===== src/rtl/interval_timer_arbiter.sv =====
// interval_timer_arbiter: round-robin share of one down-counter among NREQ timer clients
// Ports:
//   clk      - rising-edge clock
//   reset    - asynchronous active-low reset
//   req      - level request per requester, held until done or abandon
//   interval - requester i's terminal count in bits [i*WIDTH +: WIDTH]
//   grant    - one-hot owner of the counter, zero when idle
//   done     - one-cycle one-hot expiry pulse to the owner
//   busy     - high whenever the counter is owned (RUN or DONE)
//   count    - current counter value, zero when idle
module interval_timer_arbiter #(
    parameter int NREQ  = 4,
    parameter int WIDTH = 16
) (
    input  logic                  clk,
    input  logic                  reset,
    input  logic [NREQ-1:0]       req,
    input  logic [NREQ*WIDTH-1:0] interval,
    output logic [NREQ-1:0]       grant,
    output logic [NREQ-1:0]       done,
    output logic                  busy,
    output logic [WIDTH-1:0]      count
);
    localparam int LW = (NREQ > 1) ? $clog2(NREQ) : 1;
    typedef enum logic [1:0] {IDLE, RUN, DONE} state_t;
    state_t        state;
    logic [LW-1:0] last;
    logic [LW-1:0] win;
    logic [LW-1:0] cand;
    // Walk the ring from farthest to nearest so the nearest set bit after last wins.
    always_comb begin
        win  = last;
        cand = last;
        for (int k = NREQ; k >= 1; k--) begin
            cand = LW'((int'(last) + k) % NREQ);
            if (req[cand]) win = cand;
        end
    end
    // last doubles as the owner index while RUN or DONE.
    always_ff @(posedge clk or negedge reset) begin
        if (!reset) begin
            state <= IDLE;
            grant <= '0;
            done  <= '0;
            busy  <= 1'b0;
            count <= '0;
            last  <= LW'(NREQ - 1);
        end else begin
            done <= '0;
            case (state)
                IDLE: begin
                    if (|req) begin
                        state <= RUN;
                        grant <= NREQ'(1) << win;
                        busy  <= 1'b1;
                        count <= interval[win*WIDTH +: WIDTH];
                        last  <= win;
                    end
                end
                RUN: begin
                    if (!req[last]) begin
                        state <= IDLE;
                        grant <= '0;
                        busy  <= 1'b0;
                        count <= '0;
                    end else if (count == '0) begin
                        state <= DONE;
                        done  <= grant;
                    end else begin
                        count <= count - 1'b1;
                    end
                end
                default: begin
                    state <= IDLE;
                    grant <= '0;
                    busy  <= 1'b0;
                    count <= '0;
                end
            endcase
        end
    end
endmodule


===== config.mk =====
export PLATFORM = asap7
export DESIGN_NAME = interval_timer_arbiter
export DESIGN_NICKNAME = d
export VERILOG_FILES = /design/src/rtl/interval_timer_arbiter.sv
export SDC_FILE = /design/constraint.sdc
export NUM_CORES = 1
export LEC_CHECK = 0
export ABC_CLOCK_PERIOD_IN_PS = 680
export BUFFER_PORTS_ARGS = -buffer_cell BUFx2_ASAP7_75t_R
export CAP_MARGIN = 25
export CORE_UTILIZATION = 47
export CORNER = WC
export CTS_BUF_LIST = BUFx4_ASAP7_75t_R BUFx8_ASAP7_75t_R BUFx16f_ASAP7_75t_R
export DETAILED_ROUTE_END_ITERATION = 7
export HOLD_SLACK_MARGIN = 8.0
export PLACE_DENSITY_LB_ADDON = 0.1
export SYNTH_ARGS = -nofsm -noshare
export SYNTH_HDL_FRONTEND = slang
export SYNTH_SLANG_ARGS = --single-unit

===== constraint.sdc =====
# times in ps, capacitances in fF
create_clock -name clk -period 680 [get_ports clk]
set_input_delay 136 -clock clk [delete_from_list [all_inputs] [get_ports clk]]
set_output_delay 136 -clock clk [all_outputs]
set_load 1 [all_outputs]

===== asap7_excerpts/config.mk =====
# Excerpt of asap7/config.mk
# A value set with ?= is a default, which the design's own settings replace.
export DONT_USE_CELLS          = *x1p*_ASAP7* *xp*_ASAP7*
export DONT_USE_CELLS          += SDF* ICG*
export PLACE_DENSITY ?= 0.60
export MIN_ROUTING_LAYER       ?= M2
export MIN_CLK_ROUTING_LAYER   ?= M4
export MAX_ROUTING_LAYER       ?= M7

===== asap7_excerpts/tech.lef =====
# Excerpt of asap7/lef/asap7_tech_1x_201209.lef
LAYER M1
  TYPE ROUTING ;
  DIRECTION VERTICAL ;
  PITCH 0.036 ;
  WIDTH 0.018 ;
END M1
LAYER M2
  TYPE ROUTING ;
  DIRECTION HORIZONTAL ;
  WIDTH 0.018 ;
  PITCH 0.045 0.036 ;
END M2
LAYER M3
  TYPE ROUTING ;
  DIRECTION VERTICAL ;
  PITCH 0.036 ;
  WIDTH 0.018 ;
END M3
LAYER M4
  TYPE ROUTING ;
  DIRECTION HORIZONTAL ;
  PITCH 0.048 ;
  WIDTH 0.024 ;
END M4
LAYER M5
  TYPE ROUTING ;
  DIRECTION VERTICAL ;
  PITCH 0.048 ;
  WIDTH 0.024 ;
END M5
LAYER M6
  TYPE ROUTING ;
  DIRECTION HORIZONTAL ;
  PITCH 0.064 ;
  WIDTH 0.032 ;
END M6
LAYER M7
  TYPE ROUTING ;
  DIRECTION VERTICAL ;
  PITCH 0.064 ;
  WIDTH 0.032 ;
  TYPE ROUTING ;
  DIRECTION VERTICAL ;
END M7
# Excerpt of asap7/lef/asap7sc7p5t_28_R_1x_220121a.lef
SITE asap7sc7p5t
  CLASS CORE ;
  SIZE 0.054 BY 0.270 ;
END asap7sc7p5t

===== asap7_excerpts/setRC.tcl =====
# Excerpt of asap7/setRC.tcl
# kohm/um and fF/um, for estimates until the routed wires are extracted.
set_layer_rc -layer M2 -resistance 4.62311E-02 -capacitance 1.84542E-01
set_layer_rc -layer M3 -resistance 3.63251E-02 -capacitance 1.53955E-01
set_layer_rc -layer M4 -resistance 2.03083E-02 -capacitance 1.89434E-01
set_layer_rc -layer M5 -resistance 1.93005E-02 -capacitance 1.71593E-01
set_layer_rc -layer M6 -resistance 1.18619E-02 -capacitance 1.76146E-01
set_layer_rc -layer M7 -resistance 1.25311E-02 -capacitance 1.47030E-01
set_wire_rc -signal -resistance 3.23151E-02 -capacitance 1.73323E-01
set_wire_rc -clock -resistance 5.13971E-02 -capacitance 1.44549E-01

===== asap7_excerpts/cells.lib =====
/* An excerpt, not the whole library; the values are those that the flow read. Cells: for some kinds
   of gate, the type with the most instances after synthesis of run 1. Some cells of the worst setup
   path after synthesis of run 1 are included. Some of that path's arcs have their delay table, with
   only the index points near the path's slews and loads. Of an arc's conditions, only those that
   set its delay on the path are kept. All files have the units and conditions of the first.
   Everything else is left out. */
/* asap7/lib/NLDM/asap7sc7p5t_AO_RVT_SS_nldm_211120.lib.gz */
library (asap7sc7p5t_AO_RVT_SS_nldm_211120) {
  delay_model : table_lookup;
  capacitive_load_unit (1,ff);
  leakage_power_unit : "1pW";
  time_unit : "1ps";
  voltage_unit : "1V";
  nom_temperature : 100;
  nom_voltage : 0.63;
  operating_conditions (PVT_0P63V_100C) {
    process : 1;
    temperature : 100;
    voltage : 0.63;
  }
  lu_table_template (delay_template_7x7_x1) {
    variable_1 : input_net_transition;
    variable_2 : total_output_net_capacitance;
  }
  cell (AOI21x1_ASAP7_75t_R) {
    area : 0.11664;
    pin (Y) {
      direction : output;
      function : "(!A1 * !B) + (!A2 * !B)";
      timing () {
        related_pin : "A2";
        timing_sense : negative_unate;
        timing_type : combinational;
        cell_fall (delay_template_7x7_x1) {
          index_1 ("10, 20, 40");
          index_2 ("0.72, 1.44, 2.88");
          values ( \
            "12.1533, 15.3691, 21.7282", \
            "14.7071, 18.0327, 24.4116", \
            "18.6395, 22.541, 29.6529" \
          );
        }
      }
    }
    pin (A1) {
      direction : input;
      capacitance : 1.02945;
    }
    pin (A2) {
      direction : input;
      capacitance : 0.885352;
    }
    pin (B) {
      direction : input;
      capacitance : 1.06635;
    }
  }
}
/* asap7/lib/NLDM/asap7sc7p5t_INVBUF_RVT_SS_nldm_220122.lib.gz */
library (asap7sc7p5t_INVBUF_RVT_SS_nldm_211120) {
  lu_table_template (delay_template_7x7_x1) {
    variable_1 : input_net_transition;
    variable_2 : total_output_net_capacitance;
  }
  cell (BUFx6f_ASAP7_75t_R) {
    area : 0.1458;
    pin (Y) {
      direction : output;
      function : "A";
      timing () {
        related_pin : "A";
        timing_sense : positive_unate;
        timing_type : combinational;
        cell_fall (delay_template_7x7_x1) {
          index_1 ("20, 40");
          index_2 ("2.88, 5.76, 11.52, 23.04");
          values ( \
            "28.8082, 32.1925, 37.8381, 47.8333", \
            "35.6888, 39.0962, 44.7122, 54.6717" \
          );
        }
      }
    }
    pin (A) {
      direction : input;
      capacitance : 1.11924;
    }
  }
  cell (INVx1_ASAP7_75t_R) {
    area : 0.04374;
    leakage_power () {
      value : 707.158;
    }
    pin (Y) {
      direction : output;
      function : "!A";
    }
    pin (A) {
      direction : input;
      capacitance : 0.578766;
    }
  }
}
/* asap7/lib/NLDM/asap7sc7p5t_OA_RVT_SS_nldm_211120.lib.gz */
library (asap7sc7p5t_OA_RVT_SS_nldm_211120) {
  lu_table_template (delay_template_7x7_x1) {
    variable_1 : input_net_transition;
    variable_2 : total_output_net_capacitance;
  }
  cell (OA211x2_ASAP7_75t_R) {
    area : 0.11664;
    pin (Y) {
      direction : output;
      function : "(A1 * B * C) + (A2 * B * C)";
      timing () {
        related_pin : "B";
        timing_sense : positive_unate;
        timing_type : combinational;
        when : "(A1 * A2 * C)";
        cell_fall (delay_template_7x7_x1) {
          index_1 ("10, 20, 40");
          index_2 ("1.44, 2.88");
          values ( \
            "54.3689, 60.5942", \
            "57.5715, 63.7942", \
            "64.5959, 70.8144" \
          );
        }
      }
    }
    pin (A1) {
      direction : input;
      capacitance : 0.452518;
    }
    pin (A2) {
      direction : input;
      capacitance : 0.481403;
    }
    pin (B) {
      direction : input;
      capacitance : 0.364942;
    }
    pin (C) {
      direction : input;
      capacitance : 0.375156;
    }
  }
  cell (OA21x2_ASAP7_75t_R) {
    area : 0.10206;
    leakage_power () {
      value : 2495.68;
    }
    pin (Y) {
      direction : output;
      function : "(A1 * B) + (A2 * B)";
    }
    pin (A1) {
      direction : input;
      capacitance : 0.513005;
    }
    pin (A2) {
      direction : input;
      capacitance : 0.542924;
    }
    pin (B) {
      direction : input;
      capacitance : 0.531608;
    }
  }
}
/* asap7/lib/NLDM/asap7sc7p5t_SEQ_RVT_SS_nldm_220123.lib */
library (asap7sc7p5t_SEQ_RVT_SS_nldm_220123) {
  lu_table_template (delay_template_7x7) {
    variable_1 : input_net_transition;
    variable_2 : total_output_net_capacitance;
  }
  cell (DFFASRHQNx1_ASAP7_75t_R) {
    area : 0.37908;
    leakage_power () {
      value : 4004.39;
    }
    pin (QN) {
      direction : output;
      function : "IQN";
      timing () {
        related_pin : "CLK";
        timing_sense : non_unate;
        timing_type : rising_edge;
        cell_rise (delay_template_7x7) {
          index_1 ("5, 10");
          index_2 ("2.88, 5.76");
          values ( \
            "97.0244, 119.339", \
            "98.8772, 121.191" \
          );
        }
      }
    }
    pin (CLK) {
      direction : input;
      capacitance : 0.433982;
    }
    pin (D) {
      direction : input;
      capacitance : 0.527811;
    }
    pin (RESETN) {
      direction : input;
      capacitance : 0.704025;
    }
    pin (SETN) {
      direction : input;
      capacitance : 1.02641;
    }
    ff (IQN,IQNN) {
      clear : "!SETN";
      clocked_on : "CLK";
      next_state : "!D";
      preset : "!RESETN";
    }
  }
}
/* asap7/lib/NLDM/asap7sc7p5t_SIMPLE_RVT_SS_nldm_211120.lib.gz */
library (asap7sc7p5t_SIMPLE_RVT_SS_nldm_211120) {
  lu_table_template (delay_template_7x7_x1) {
    variable_1 : input_net_transition;
    variable_2 : total_output_net_capacitance;
  }
  cell (AND5x2_ASAP7_75t_R) {
    area : 0.2916;
    pin (Y) {
      direction : output;
      function : "(A * B * C * D * E)";
      timing () {
        related_pin : "D";
        timing_sense : positive_unate;
        timing_type : combinational;
        cell_rise (delay_template_7x7_x1) {
          index_1 ("10, 20, 40");
          index_2 ("5.76, 11.52, 23.04");
          values ( \
            "74.4404, 95.133, 133.116", \
            "77.0721, 97.7209, 135.732", \
            "81.3742, 102.07, 140.06" \
          );
        }
      }
    }
    pin (A) {
      direction : input;
      capacitance : 0.930814;
    }
    pin (B) {
      direction : input;
      capacitance : 0.885103;
    }
    pin (C) {
      direction : input;
      capacitance : 0.912315;
    }
    pin (D) {
      direction : input;
      capacitance : 0.881985;
    }
    pin (E) {
      direction : input;
      capacitance : 0.86807;
    }
  }
  cell (OR3x1_ASAP7_75t_R) {
    area : 0.08748;
    pin (Y) {
      direction : output;
      function : "(A) + (B) + (C)";
      timing () {
        related_pin : "B";
        timing_sense : positive_unate;
        timing_type : combinational;
        cell_fall (delay_template_7x7_x1) {
          index_1 ("10, 20");
          index_2 ("0.72, 1.44");
          values ( \
            "43.5176, 49.032", \
            "45.6194, 51.1394" \
          );
        }
      }
    }
    pin (A) {
      direction : input;
      capacitance : 0.549179;
    }
    pin (B) {
      direction : input;
      capacitance : 0.510903;
    }
    pin (C) {
      direction : input;
      capacitance : 0.511424;
    }
  }
}

=== After elaboration in Yosys (flattened, before gate mapping) ===
Cells that the tools add are included.

* Bits in registers: 29
* Input bits: 70
* Output and inout port bits: 25
* Logic and storage cells: 61

* Add/subtract/negate cells: 5
* $lt $le $gt $ge: 5
* Equality and inequality tests: 5
* Shift-type cells: 2
* Muxes and demuxes: 31
* Reduce and logical (&&, ||, !) cells: 7

{| class="wikitable"
|+ Operator list
! operator !! number
|-
| $shiftx 64x7->16 || 1
|-
| $mux 16 || 3
|-
| $pmux 16 s2 || 1
|-
| $mux 4 || 5
|-
| $logic_not 16->1 || 1
|-
| $sub 16x1->16 const B || 1
|-
| $lt 2x3->1 const B || 5
|-
| $mux 2 || 7
|-
| $bmux 1 s2 || 5
|-
| $pmux 4 s2 || 1
|-
| $reduce_and 2->1 || 4
|-
| $mux 1 || 7
|-
| $ne 3x3->1 const B || 2
|-
| $add 2x1->2 const B || 2
|-
| $add 2x2->2 const B || 2
|-
| $ne 2x2->1 const B || 2
|-
| $pmux 2 s2 || 1
|-
| $reduce_or 4->1 || 1
|-
| $shl 1x2->4 const A || 1
|-
| $eq 2x1->1 const B || 1
|-
| $logic_not 2->1 || 1
|-
| $pmux 1 s2 || 1
|}

=== Logic depth before layout (Yosys ltp) ===
Gate-level depths: netlist of run 1.

* Depth after elaboration: 10
* Gate-level depth with buffers: 8
* Mapped depth without buffers: 6

=== Worst setup path before layout of run 1 ===
No wires, ideal clock.

* Path kind: register -> register
* From: reg count[3]
* To: reg count[12]
* Setup time: 12.9 ps
* Arrival time: 481.1 ps
* Data required time: 667.1 ps
* Setup slack: 186.1 ps
* Stages on the path, launching flop included: 8
* Buffers on the path: 1
* Clock period less this slack: 493.9 ps
* Path through: DFFASRHQNx1 -> AND5x2 -> AND5x2 -> AND4x2 -> AOI21x1 -> BUFx6f -> OA211x2 -> OR3x1

* Cells in the longest elaborated chain, start to end: 4
* Elaborated cells on any way between the ends: 7
* Classes of those cells: add/sub (1); eq/ne (1); mux (3); reduce/logical (2)

{| class="wikitable"
|+ RTL lines
! element !! line !! source
|-
| start, declared || 22 || <nowiki>output logic [WIDTH-1:0] count</nowiki>
|-
| start signal, assigned || 56 || <nowiki>count <= interval[win*WIDTH +: WIDTH];</nowiki>
|-
| start signal, assigned || 70 || <nowiki>count <= count - 1'b1;</nowiki>
|-
| $sub 16x1->16 || 70 ||
|-
| $mux 16 || 66 || <nowiki>end else if (count == '0) begin</nowiki>
|-
| $mux 16 || 61 || <nowiki>if (!req[last]) begin</nowiki>
|-
| $pmux 16 s2 || 50 || <nowiki>case (state)</nowiki>
|}

Parallel ways exist; a longest one is shown, timed or not. The select of a mux whose other input is x is not followed.
A chain may end at the register's enable or synchronous reset.

=== Final worst setup path of run 1 ===
* From: reg count[3]
* To: reg count[9]

The elaborated chain is that of the path after synthesis.

=== The excerpt's cells in the synthesized netlist of run 1 ===
{| class="wikitable"
|+ Cells by type
! cell !! number !! area of all instances (µm²)
|-
| OA21x2 || 41 || 4.184
|-
| INVx1 || 31 || 1.356
|-
| DFFASRHQNx1 || 29 || 10.993
|-
| AOI21x1 || 29 || 3.383
|-
| OA211x2 || 11 || 1.283
|-
| OR3x1 || 8 || 0.700
|-
| AND5x2 || 2 || 0.583
|-
| BUFx6f || 1 || 0.146
|-
| other types (20) || 141 || 15.426
|-
| all cells || 293 || 38.054
|}

=== Cell delays on the worst setup path before layout of run 1 ===
No wires, ideal clock.

* Path kind: register -> register
* Clock arrival at the launching flip-flop: 0.0 ps

{| class="wikitable"
|+ Arcs
! cell !! pins !! transitions !! input slew (ps) !! load (fF) !! arc delay (ps) !! output arrival (ps)
|-
| DFFASRHQNx1 || CLK to QN || rise to rise || 0.0 || 3.62 || 100.9 || 100.9
|-
| AND5x2 || C to Y || rise to rise || 72.1 || 3.34 || 76.5 || 177.4
|-
| AND5x2 || D to Y || rise to rise || 39.4 || 3.48 || 73.1 || 250.4
|-
| AND4x2 || D to Y || rise to rise || 40.8 || 2.82 || 65.9 || 316.4
|-
| AOI21x1 || A2 to Y || rise to fall || 37.1 || 2.54 || 27.2 || 343.6
|-
| BUFx6f || A to Y || fall to fall || 34.7 || 8.04 || 39.5 || 383.1
|-
| OA211x2 || B to Y || fall to fall || 21.1 || 0.51 || 54.0 || 437.0
|-
| OR3x1 || B to Y || fall to fall || 19.7 || 0.52 || 44.0 || 481.1
|}

* Arrival time: 481.1 ps
* Data required time: 667.1 ps
* Setup slack: 186.1 ps

==> impl_results.md, run 1 <==
- Slew Limit Headroom: 0.2845
- Final RePlAce weighted congestion: roughly 0.54
- Count of non-filler cells in the finished layout: about 470
- Leakage Power: ~0.49 uW
- Placement-stage worst setup slack: 83.26 ps
- Via density: 6.890
- Starting DRT DRC Count: 84
- Transition time of the tightest slew-check pin: between 200 and 250 ps
- Async set-reset flop share out of synthesis: 1.000
- Ratio of total power to cell area: 7045 mW/mm2
- Routed wl M4: approximately 130 um
- Highest attainable clock frequency: 1805 MHz
- Area enclosed by the die boundary: between 100 and 150 um2
- Starting utilization of the core area: 0.4765
- Synthesized cell area: between 30 and 40 um2
- Number of setup buffers added after CTS: 0
- # clock sinks: 29
- Max-cap check violation count: 0
- Final slew viol count: 0
- Capturing point of the worst reg2reg path: count[9]
- Unique cell type count in the Yosys netlist: 28
- Drt wl/cell: around 1.9 um
- Dominant synthesized flop cell: DFFASRHQNx1_ASAP7_75t_R
- Number of top-level design ports: 95
- DRC violations left: 0
- Routed wire length on M3: between 300 and 400 um
- CP startpoint kind: flop
- CTS tree: built
- Setup clock skew after layout: approximately 5.0 ps
- Post-CTS sizing: 0
- Endpoint type of the worst setup path: flop
- Total track usage: 0.09027
- Worst hold-check slack: between 90 and 100 ps
- Setup-violating endpoint count in the final report: 0
- Number of global-route vias before repair: about 3,200
- Clock transition time at the flip-flop clock pins of the worst setup and hold paths: between 20 and 30 ps
- Number of hold violations in the final report: 0
- Crit path setup slack, layout: 126.0 ps
- Dominant cell by count in the synthesized netlist: OA21x2_ASAP7_75t_R
- Port Buf Inserts: 94
- HPWL reported at the end of detailed placement: ~700 um
- Post-Syn Instances: between 200 and 300
- Required @ worst endpoint: around 750 ps
- Total wire length after detailed routing: 895 um
- Maximum buffer depth of the clock tree: 2
- DR pass1 iterations: 4
- WS Path Type: flop to flop
- Die Height: ~11 um
- Stages on the worst setup path: 8
- Biggest cell delay along the critical path: 114 ps
- Commonest cells in the synthesized netlist: OA21x2_ASAP7_75t_R (41), INVx1_ASAP7_75t_R (31), AOI21x1_ASAP7_75t_R (29), DFFASRHQNx1_ASAP7_75t_R (29), BUFx2_ASAP7_75t_R (22)
- Startpoint of the worst-slack reg-to-reg timing path: count[3]
- Final core area utilization: 0.6015
- Worst VDD drop: 0.002022 V
- Core box area: between 70 and 80 um2
- Hold buffer count at CTS: 0
- Sequential Area: around 11 um2
- Placed Instances: approximately 460
- Largest net degree at the start of global routing: 32
- Setup tns final: 0 ps
- Insertion delay to the later sink of the worst-skew pair: 77 ps
- Register-to-Register Setup Slack: ~130 ps
- Total number of H-tree levels: 2
- Worst Path Max Fanout: 10
- Count of nets left with antenna violations after detail routing: 0
- Uppermost routed layer: M5
- Horiz. Die Dim: 11.00 um
- Wire length of the first global-routing pass: approximately 1400 um
- Number of warnings issued by yosys: 1
- Post-synthesis area per instance: about 0.13 um2
- Post-synthesis register bit count: 29
- Number of standard-cell rows in the floorplan: 33
- Footprint of the multi-input gates: approximately 24 um2
- RSZ-0062 raised after global routing: no
- Cell breakdown of the critical path: AND5x2 -> AND5x2 -> AND4x2 -> AOI21x1 -> BUFx6f -> BUFx6f -> AND5x1 -> OR3x1
- Inserted Clock Buffers: 5
- Antenna diodes: 0
- Clock period minus final worst setup slack: about 550 ps
- Post-synthesis sequential area ratio: 0.2889
- CTS Root Buffer Type: BUFx4_ASAP7_75t_R
- Final critical-path share of the clock period: 0.8148
- Total via count in the routed design: ~3,300
- Critical path's top delay family: simple AND/OR/NAND/NOR gates
- Critical Path Slowest Stage Cell: DFFASRHQNx1_ASAP7_75t_R
- Layout area overhead: 26.24%
- Layout Nets: approximately 480
- Kind of path behind the tightest hold check: primary input to async pin
- Data arrival at the endpoint of the critical path: 625 ps
- Length of routed wiring on M2: about 330 um
- Fraction of post-synthesis cell area in the top cell type by area: 0.2889
- Area leader, netlist: DFFASRHQNx1_ASAP7_75t_R
- Fill cell total of the finished layout: 506
- Worst reg2reg path depth: 8
- Share of post-route cells with drive strength above 1: 0.4706
- Gr ovfl total: 0
- Largest cells by area after synthesis: DFFASRHQNx1_ASAP7_75t_R (29%), OA21x2_ASAP7_75t_R (11%), AOI21x1_ASAP7_75t_R (8.9%)
- Total buffers and inverters traversed by the critical path: 2
- Outcome: completed
how the worst max path moves through the flow:
stage	from	to
2_1_floorplan	count[3]	count[12]
3_3_place_gp	req[2]	count[12]
3_5_place_dp	req[2]	count[12]
4_1_cts	count[3]	count[12]
5_1_grt	count[3]	count[9]
6_report	count[3]	count[9]
sequential cells by signal, summed over array words and instances (netlist names):
signal  count
busy        1
count      16
done        4
grant       4
last        2
state       2
report_power, final:
part / switching (uW) / internal [uW] / leakage [uW]
Clock: 13.9 / 18.3 / 0.0156
Sequential: 19.5 / 58.9 / 0.0631
Combinational: 117 / 111 / 0.407
metal layers:
layer	vias to the layer above	GRT usage
M6	0	0
M4	45	0.04428
M7	-	0
M1	1280	-
M3	225	0.1607
M5	0	0.03400
M2	1716	0.2070
layout by cell type, fill, tap and decap left out, drive strengths merged:
master,synthesis,final
NOR2,11,11
OR3,8,8
AND3,20,20
AO211,7,7
OR5,1,1
AOI211,13,13
OAI21,3,3
OA211,11,11
AND2,16,16
DFFASRHQN,29,29
NAND3,1,1
NAND2,5,5
TIEHI,1,29
AO221,12,12
AOI21,29,29
OR2,3,3
AO21,13,13
AND4,3,3
OA33,1,1
AND5,6,6
OA21,41,41
OAI22,1,1
INV,31,32
BUF,23,109
AO32,4,4
final cells by class:
type	count	area share
multi-input cells	209	0.4977
inverters	31	0.02822
flip-flops and latches	29	0.2288
clock inverters	1	0.001214
clock buffers	7	0.01791
repair buffers	102	0.1596
well taps	66	0.04006
tie cells	29	0.02640
per-stage QoR:
| stage | power, uW | instance area [um2] |
|---|---|---|
| 2_1_floorplan | 267.9 | 39.28 |
| 3_3_place_gp | 306.1 | 46.83 |
| 3_5_place_dp | 307.8 | 46.83 |
| 4_1_cts | 339.7 | 47.75 |
| 5_1_grt | 354.2 | 48.04 |
| 6_report | 338.5 | 48.04 |
cell families after synthesis:
group                  after synthesis  share of synthesized area
AOI/OAI and AO/OA                  135                     0.4402
and+or+nand+nor                     74                     0.1881
buffers and inverters               54                    0.08161
DFF                                 29                     0.2889
other                                1                   0.001149
(Power assumes the default switching activity.)
==> run 2, diff against run 1 <==
- ABC_CLOCK_PERIOD_IN_PS: 680 -> 551
- clock period: 680 -> 551 ps (I/O delays scaled with it)
==> run 2 against run 1 <==
Net effect: count of clock-buffer cells in the layout down 1; utilization rose by 1.2 points; flip-flop and latch count did not move; first-iteration DRC count increased by 9.5%; combinational power is 33% higher; sequential power rose by 14%; maximum frequency rose by 5.1%; clock power rose by 15%.
==> impl_results.md, run 2 (synthesized netlist as in run 1, its figures left out) <==
- Outcome: completed (unchanged)
- Number of setup buffers added after CTS: 0 (unchanged)
- Final slew viol count: 0 (unchanged)
- Antenna diodes: 0 (unchanged)
- Top Registers: count: 16 flops, done: 4 flops, grant: 4 flops (unchanged)
- Starting utilization of the core area: 0.4765 (unchanged)
- Setup tns final: 0 ps (unchanged)
- # clock sinks: 29 (unchanged)
- Worst hold-check slack: 65.45 ps (was 93.32 ps)
- Number of hold violations in the final report: 0 (unchanged)
- Max-cap check violation count: 0 (unchanged)
- Die Height: 11.00 um (unchanged)
- Final critical-path share of the clock period: 0.9566 (was 0.8148)
- Clock transition time at the flip-flop clock pins of the worst setup and hold paths: 32 ps (was 30 ps)
- Placed Instances: 478 (was 464)
- Highest attainable clock frequency: 1897 MHz (was 1805 MHz)
- Starting DRT DRC Count: 92 (was 84)
- Share of post-route cells with drive strength above 1: 0.4857 (was 0.4706)
- Number of standard-cell rows in the floorplan: 33 (unchanged)
- Critical path's top delay family: simple AND/OR/NAND/NOR gates (unchanged)
- Layout area overhead: 28.70% (was 26.24%)
- Fill cell total of the finished layout: 479 (was 506)
- Leakage Power: 0.4987 uW (was 0.4858 uW)
- Count of non-filler cells in the finished layout: 486 (was 474)
- Setup-violating endpoint count in the final report: 0 (unchanged)
- Clock period minus final worst setup slack: 527.1 ps (was 554.0 ps)
- Total buffers and inverters traversed by the critical path: 1 (was 2)
- Total wire length after detailed routing: 922 um (was 895 um)
- Number of global-route vias before repair: 3,174 (was 3,171)
- CTS Root Buffer Type: BUFx4_ASAP7_75t_R (unchanged)
- Gr ovfl total: 0 (unchanged)
- RSZ-0062 raised after global routing: no (unchanged)
- Total number of H-tree levels: 2 (unchanged)
- Data arrival at the endpoint of the critical path: 601 ps (was 625 ps)
- HPWL reported at the end of detailed placement: 737.6 um (was 700.9 um)
- CP startpoint kind: flop (unchanged)
- Port Buf Inserts: 94 (unchanged)
- Top register by number of flip-flops: count (unchanged)
- Maximum buffer depth of the clock tree: 2 (unchanged)
- Drt wl/cell: 1.897 um (was 1.888 um)
- Setup clock skew after layout: 6.158 ps (was 5.043 ps)
- Horiz. Die Dim: 11.00 um (unchanged)
- Total via count in the routed design: 3,369 (was 3,266)
- Total track usage: 0.09428 (was 0.09027)
- CTS tree: built (unchanged)
- Core box area: 79.87 um2 (unchanged)
- Critical Path Slowest Stage Cell: DFFASRHQNx1_ASAP7_75t_R (unchanged)
- Number of top-level design ports: 95 (unchanged)
- Layout Nets: 489 (was 477)
- Post-CTS sizing: 0 (unchanged)
- Flip-flop count of the largest register after layout: 16 (unchanged)
- Most prevalent standard cell on the critical path: AND5x2_ASAP7_75t_R
- Required @ worst endpoint: 624 ps (was 751 ps)
- Slew Limit Headroom: 0.2843 (was 0.2845)
- Kind of path behind the tightest hold check: primary input to async pin (unchanged)
- Cell breakdown of the critical path: AND5x2 -> AND5x2 -> AND4x2 -> AOI21x1 -> BUFx5 -> OA211x2 -> OR3x1 (was AND5x2 -> AND5x2 -> AND4x2 -> AOI21x1 -> BUFx6f -> BUFx6f -> AND5x1 -> OR3x1)
- Most frequent standard cell in the layout excluding fill and tap cells: BUFx2_ASAP7_75t_R (unchanged)
- Largest net degree at the start of global routing: 31 (was 32)
- Ratio of total power to cell area: 8790 mW/mm2 (was 7045 mW/mm2)
- Biggest cell delay along the critical path: 106 ps (was 114 ps)
- Count of nets left with antenna violations after detail routing: 0 (unchanged)
- Worst VDD drop: 0.003014 V (was 0.002022 V)
- Area enclosed by the die boundary: 121.0 um2 (unchanged)
- Final RePlAce weighted congestion: 0.5850 (was 0.5372)
- WS Path Type: flop to flop (unchanged)
- Insertion delay to the later sink of the worst-skew pair: 79 ps (was 77 ps)
- DRC violations left: 0 (unchanged)
- Wire length of the first global-routing pass: 1499 um (was 1435 um)
- Inserted Clock Buffers: 5 (unchanged)
- Worst Path Max Fanout: 22 (was 10)
- Via density: 6.932 (was 6.890)
- Endpoint type of the worst setup path: flop (unchanged)
- Leading cell types in the layout, fill and taps excluded: BUFx2_ASAP7_75t_R (107), OA21x2_ASAP7_75t_R (41), INVx1_ASAP7_75t_R (31) (was BUFx2_ASAP7_75t_R (98), OA21x2_ASAP7_75t_R (41), INVx1_ASAP7_75t_R (31))
- Hold buffer count at CTS: 0 (unchanged)
- Transition time of the tightest slew-check pin: 229.0 ps (was 228.9 ps)
- DR pass1 iterations: 4 (unchanged)
[run 2: report_power, final]
group          internal, uW  leakage (uW)  total, uW  switching [uW]
combinational           147         0.422        304             157
sequential             72.6        0.0631       89.2            16.5
clock                  18.8        0.0140       37.3            18.5
[run 2: layer usage]
metal	up-vias	global-route usage	routed length, um
M7	-	0	0
M6	0	0	0
M5	0	0.03159	42
M4	48	0.04362	127
M3	237	0.1704	406
M2	1780	0.2190	345
M1	1304	-	-
[run 2: worst register-to-register path: cells and delay by family, from the launching register on]
family                 cells  stage delay [ps]
AO/OA/AOI/OAI              2               85
flip-flops                 1              106
buffers and inverters      1               60
AND/OR/NAND/NOR            4              273
[run 2: final timing paths]
path / startpoint / cells after the start / endpoint / slack, ps
hold reg to reg: grant[2] / 2 / done[2] / 95
setup / recovery: count[4] / 7 / count[12] / 24
hold / removal: reset / 1 / count[14] / 65
max in group asynchronous: reset / 1 / last[0] / 394
min in group clk: interval[17] / 4 / count[1] / 91
setup reg to reg: count[4] / 7 / count[12] / 24
[run 2: metrics by stage]
step	util	area, um2	total power, uW	worst slack, ps
after CTS	0.6132	48.97	431.1	29.73
after floorplan	-	39.28	330.5	57.06
final	0.6132	48.97	430.5	23.94
after global placement	0.6026	48.13	392.6	40.69
after global routing	0.6132	48.97	450.9	14.21
after detailed placement	0.6026	48.13	393.8	32.78
[run 2: area by class of cell]
| cell class | count | area [um2] | area share |
|---|---|---|---|
| inverters | 31 | 1.356 | 0.02769 |
| tie cells | 29 | 1.268 | 0.02590 |
| repair buffers | 114 | 8.675 | 0.1771 |
| clock buffers | 6 | 0.6853 | 0.01399 |
| multi-input cells | 209 | 23.91 | 0.4882 |
| well taps | 66 | 1.925 | 0.03930 |
| flip-flops and latches | 29 | 10.99 | 0.2245 |
| clock inverters | 2 | 0.1604 | 0.003275 |
==> run 3, diff against run 2 <==
- BUFFER_PORTS_ARGS: -buffer_cell BUFx2_ASAP7_75t_R -> -buffer_cell BUFx3_ASAP7_75t_R
==> run 3 against run 2 <==
Net effect: worst hold slack worse by 22 ps; clock power is 13% lower; critical endpoint unchanged; die area stayed put; sequential power is 2% higher; worst setup slack worse by 0.97 ps; sequential share of layout area is 0.43 points lower; non-clock buffer count is 2 lower; combinational power hardly changed; clock skew is 1.7 ps lower; maximum frequency is 0.18% lower; count of clock-buffer cells in the layout is 1 lower.
==> impl_results.md, run 3 (synthesized netlist as in run 1, its figures left out) <==
- Outcome: completed (unchanged)
- RSZ-0062 raised after global routing: no (unchanged)
- Transition time of the tightest slew-check pin: 229.4 ps (was 229.0 ps)
- Total via count in the routed design: 3,295 (was 3,369)
- Core box area: 79.87 um2 (unchanged)
- Most frequent standard cell in the layout excluding fill and tap cells: BUFx3_ASAP7_75t_R (was BUFx2_ASAP7_75t_R)
- Startpoint of the worst-slack reg-to-reg timing path: count[4] (unchanged)
- Worst Path Max Fanout: 22 (unchanged)
- Flip-flop count of the largest register after layout: 16 (unchanged)
- Starting utilization of the core area: 0.4765 (unchanged)
- Number of standard-cell rows in the floorplan: 33 (unchanged)
- Internal Pwr Total: 238.2 uW (was 238.4 uW)
- Total number of H-tree levels: 2 (unchanged)
- Worst setup startpoint: count[4] (unchanged)
- Share of total power in combinational logic: 0.712 (was 0.706)
- HPWL reported at the end of detailed placement: 729.3 um (was 737.6 um)
- Fill cell total of the finished layout: 467 (was 479)
- Port Buf Inserts: 94 (unchanged)
- Worst VDD drop: 0.002444 V (was 0.003014 V)
- Worst hold-check slack: 43.34 ps (was 65.45 ps)
- Total track usage: 0.09279 (was 0.09428)
- Net switching share of the total power: 0.4424 (was 0.4450)
- Switching component of the power: 189.4 uW (was 191.6 uW)
- Ratio of total power to cell area: 8576 mW/mm2 (was 8790 mW/mm2)
- Inserted Clock Buffers: 5 (unchanged)
- Highest attainable clock frequency: 1894 MHz (was 1897 MHz)
- Setup tns final: 0 ps (unchanged)
- Final slew viol count: 0 (unchanged)
- Slew Limit Headroom: 0.2830 (was 0.2843)
- Gr ovfl total: 0 (unchanged)
- Total wire length after detailed routing: 895 um (was 922 um)
- Placed Instances: 476 (was 478)
- Layout Nets: 487 (was 489)
- Final RePlAce weighted congestion: 0.5392 (was 0.5850)
- Layout area overhead: 31.19% (was 28.70%)
- Max-cap check violation count: 0 (unchanged)
- Post-CTS sizing: 0 (unchanged)
- Number of setup buffers added after CTS: 0 (unchanged)
- Count of nets left with antenna violations after detail routing: 0 (unchanged)
- Proportion of power drawn by flip-flops and latches: 0.212 (was 0.207)
- Top register by number of flip-flops: count (unchanged)
- CTS tree: built (unchanged)
- Top Registers: count: 16 flops, done: 4 flops, grant: 4 flops (unchanged)
- Clock transition time at the flip-flop clock pins of the worst setup and hold paths: 30 ps (was 32 ps)
- Count of non-filler cells in the finished layout: 484 (was 486)
- CTS Root Buffer Type: BUFx4_ASAP7_75t_R (unchanged)
- Data arrival at the endpoint of the critical path: 600 ps (was 601 ps)
- Clock period minus final worst setup slack: 528.0 ps (was 527.1 ps)
- Number of hold violations in the final report: 0 (unchanged)
- Leakage Power: 0.5401 uW (was 0.4987 uW)
- Final critical-path share of the clock period: 0.9583 (was 0.9566)
- Setup-violating endpoint count in the final report: 0 (unchanged)
- Total Power: 428.1 uW (was 430.5 uW)
- Area enclosed by the die boundary: 121.0 um2 (unchanged)
- Largest net degree at the start of global routing: 32 (was 31)
- # clock sinks: 29 (unchanged)
- Required @ worst endpoint: 623 ps (was 624 ps)
- Antenna diodes: 0 (unchanged)
- Maximum buffer depth of the clock tree: 2 (unchanged)
- WS Path Type: flop to flop (unchanged)
- Horiz. Die Dim: 11.00 um (unchanged)
- Kind of path behind the tightest hold check: primary input to async pin (unchanged)
- CP startpoint kind: flop (unchanged)
- Number of global-route vias before repair: 3,198 (was 3,174)
- Hold buffer count at CTS: 0 (unchanged)
- Clock network fraction of design power: 0.076 (was 0.087)
- Die Height: 11.00 um (unchanged)
- Insertion delay to the later sink of the worst-skew pair: 78 ps (was 79 ps)
- Number of top-level design ports: 95 (unchanged)
- Endpoint type of the worst setup path: flop (unchanged)
- Leading cell types in the layout, fill and taps excluded: BUFx3_ASAP7_75t_R (98), OA21x2_ASAP7_75t_R (41), INVx1_ASAP7_75t_R (31) (was BUFx2_ASAP7_75t_R (107), OA21x2_ASAP7_75t_R (41), INVx1_ASAP7_75t_R (31))
- DRC violations left: 0 (unchanged)
- Wire length of the first global-routing pass: 1475 um (was 1499 um)
- Share of post-route cells with drive strength above 1: 0.4833 (was 0.4857)
- Drt wl/cell: 1.849 um (was 1.897 um)
- Starting DRT DRC Count: 92 (unchanged)
- Via density: 6.808 (was 6.932)
- DR pass1 iterations: 3 (was 4)
- Setup clock skew after layout: 4.501 ps (was 6.158 ps)
==> run 3: cell count changes in the layout (fill, tap and decap cells not counted), sizes merged <==
cell  delta
INV      +1
BUF      -3
==> run 3: final timing paths <==
path / end / slack (ps) / cells after the start
max in group asynchronous: last[0] / 431 / 1
min in group clk: count[1] / 88 / 4
worst min-delay path: count[8] / 43 / 1
worst max register to register: count[12] / 23 / 7
worst max-delay path: count[12] / 23 / 7
worst min register to register: done[2] / 94 / 2
==> run 3: layout make-up <==
cell class,count,area (um2),share of cell area
multi-input cells,209,23.91,0.4790
clock inverters,3,0.2041,0.004089
clock buffers,5,0.5103,0.01022
repair buffers,112,9.754,0.1954
inverters,31,1.356,0.02716
flip-flops and latches,29,10.99,0.2202
well taps,66,1.925,0.03855
tie cells,29,1.268,0.02541
==> run 3: critical path, stage by stage, from the launching register on <==
cell                     delay, ps
DFFASRHQNx1_ASAP7_75t_R        107
AND5x2_ASAP7_75t_R              79
AND5x2_ASAP7_75t_R              77
AND4x2_ASAP7_75t_R              69
AOI21x1_ASAP7_75t_R             18
BUFx5_ASAP7_75t_R               59
OA211x2_ASAP7_75t_R             64
OR3x1_ASAP7_75t_R               46
==> run 3: through the flow <==
stage | cell area (um2) | util | setup WS (ps)
6_report | 49.92 | 0.6250 | 22.97
2_1_floorplan | 39.28 | - | 57.06
4_1_cts | 49.92 | 0.6250 | 26.02
3_3_place_gp | 49.21 | 0.6161 | 36.04
5_1_grt | 49.92 | 0.6250 | 13.02
3_5_place_dp | 49.21 | 0.6161 | 27.97
==> run 3: power groups by stage <==
| stage | Combinational (uW) | Clock [uW] | Sequential, uW |
|---|---|---|---|
| floorplan | 237 | 0 | 93.8 |
| global placement | 304 | 0 | 91.5 |
| detailed placement | 306 | 0 | 92.0 |
| CTS | 306 | 32.8 | 90.9 |
| global route | 322 | 34.4 | 92.5 |
| finish | 305 | 32.4 | 91.0 |
==> run 3: layer usage <==
layer	GRT usage	part of all wire	routed length, um	vias to the layer above
M1	-	-	-	1300
M2	0.2181	0.37	331	1750
M3	0.1648	0.45	407	200
M7	0	0	0	-
M4	0.03833	0.12	110	45
M6	0	0	0	0
M5	0.03709	0.049	44	0
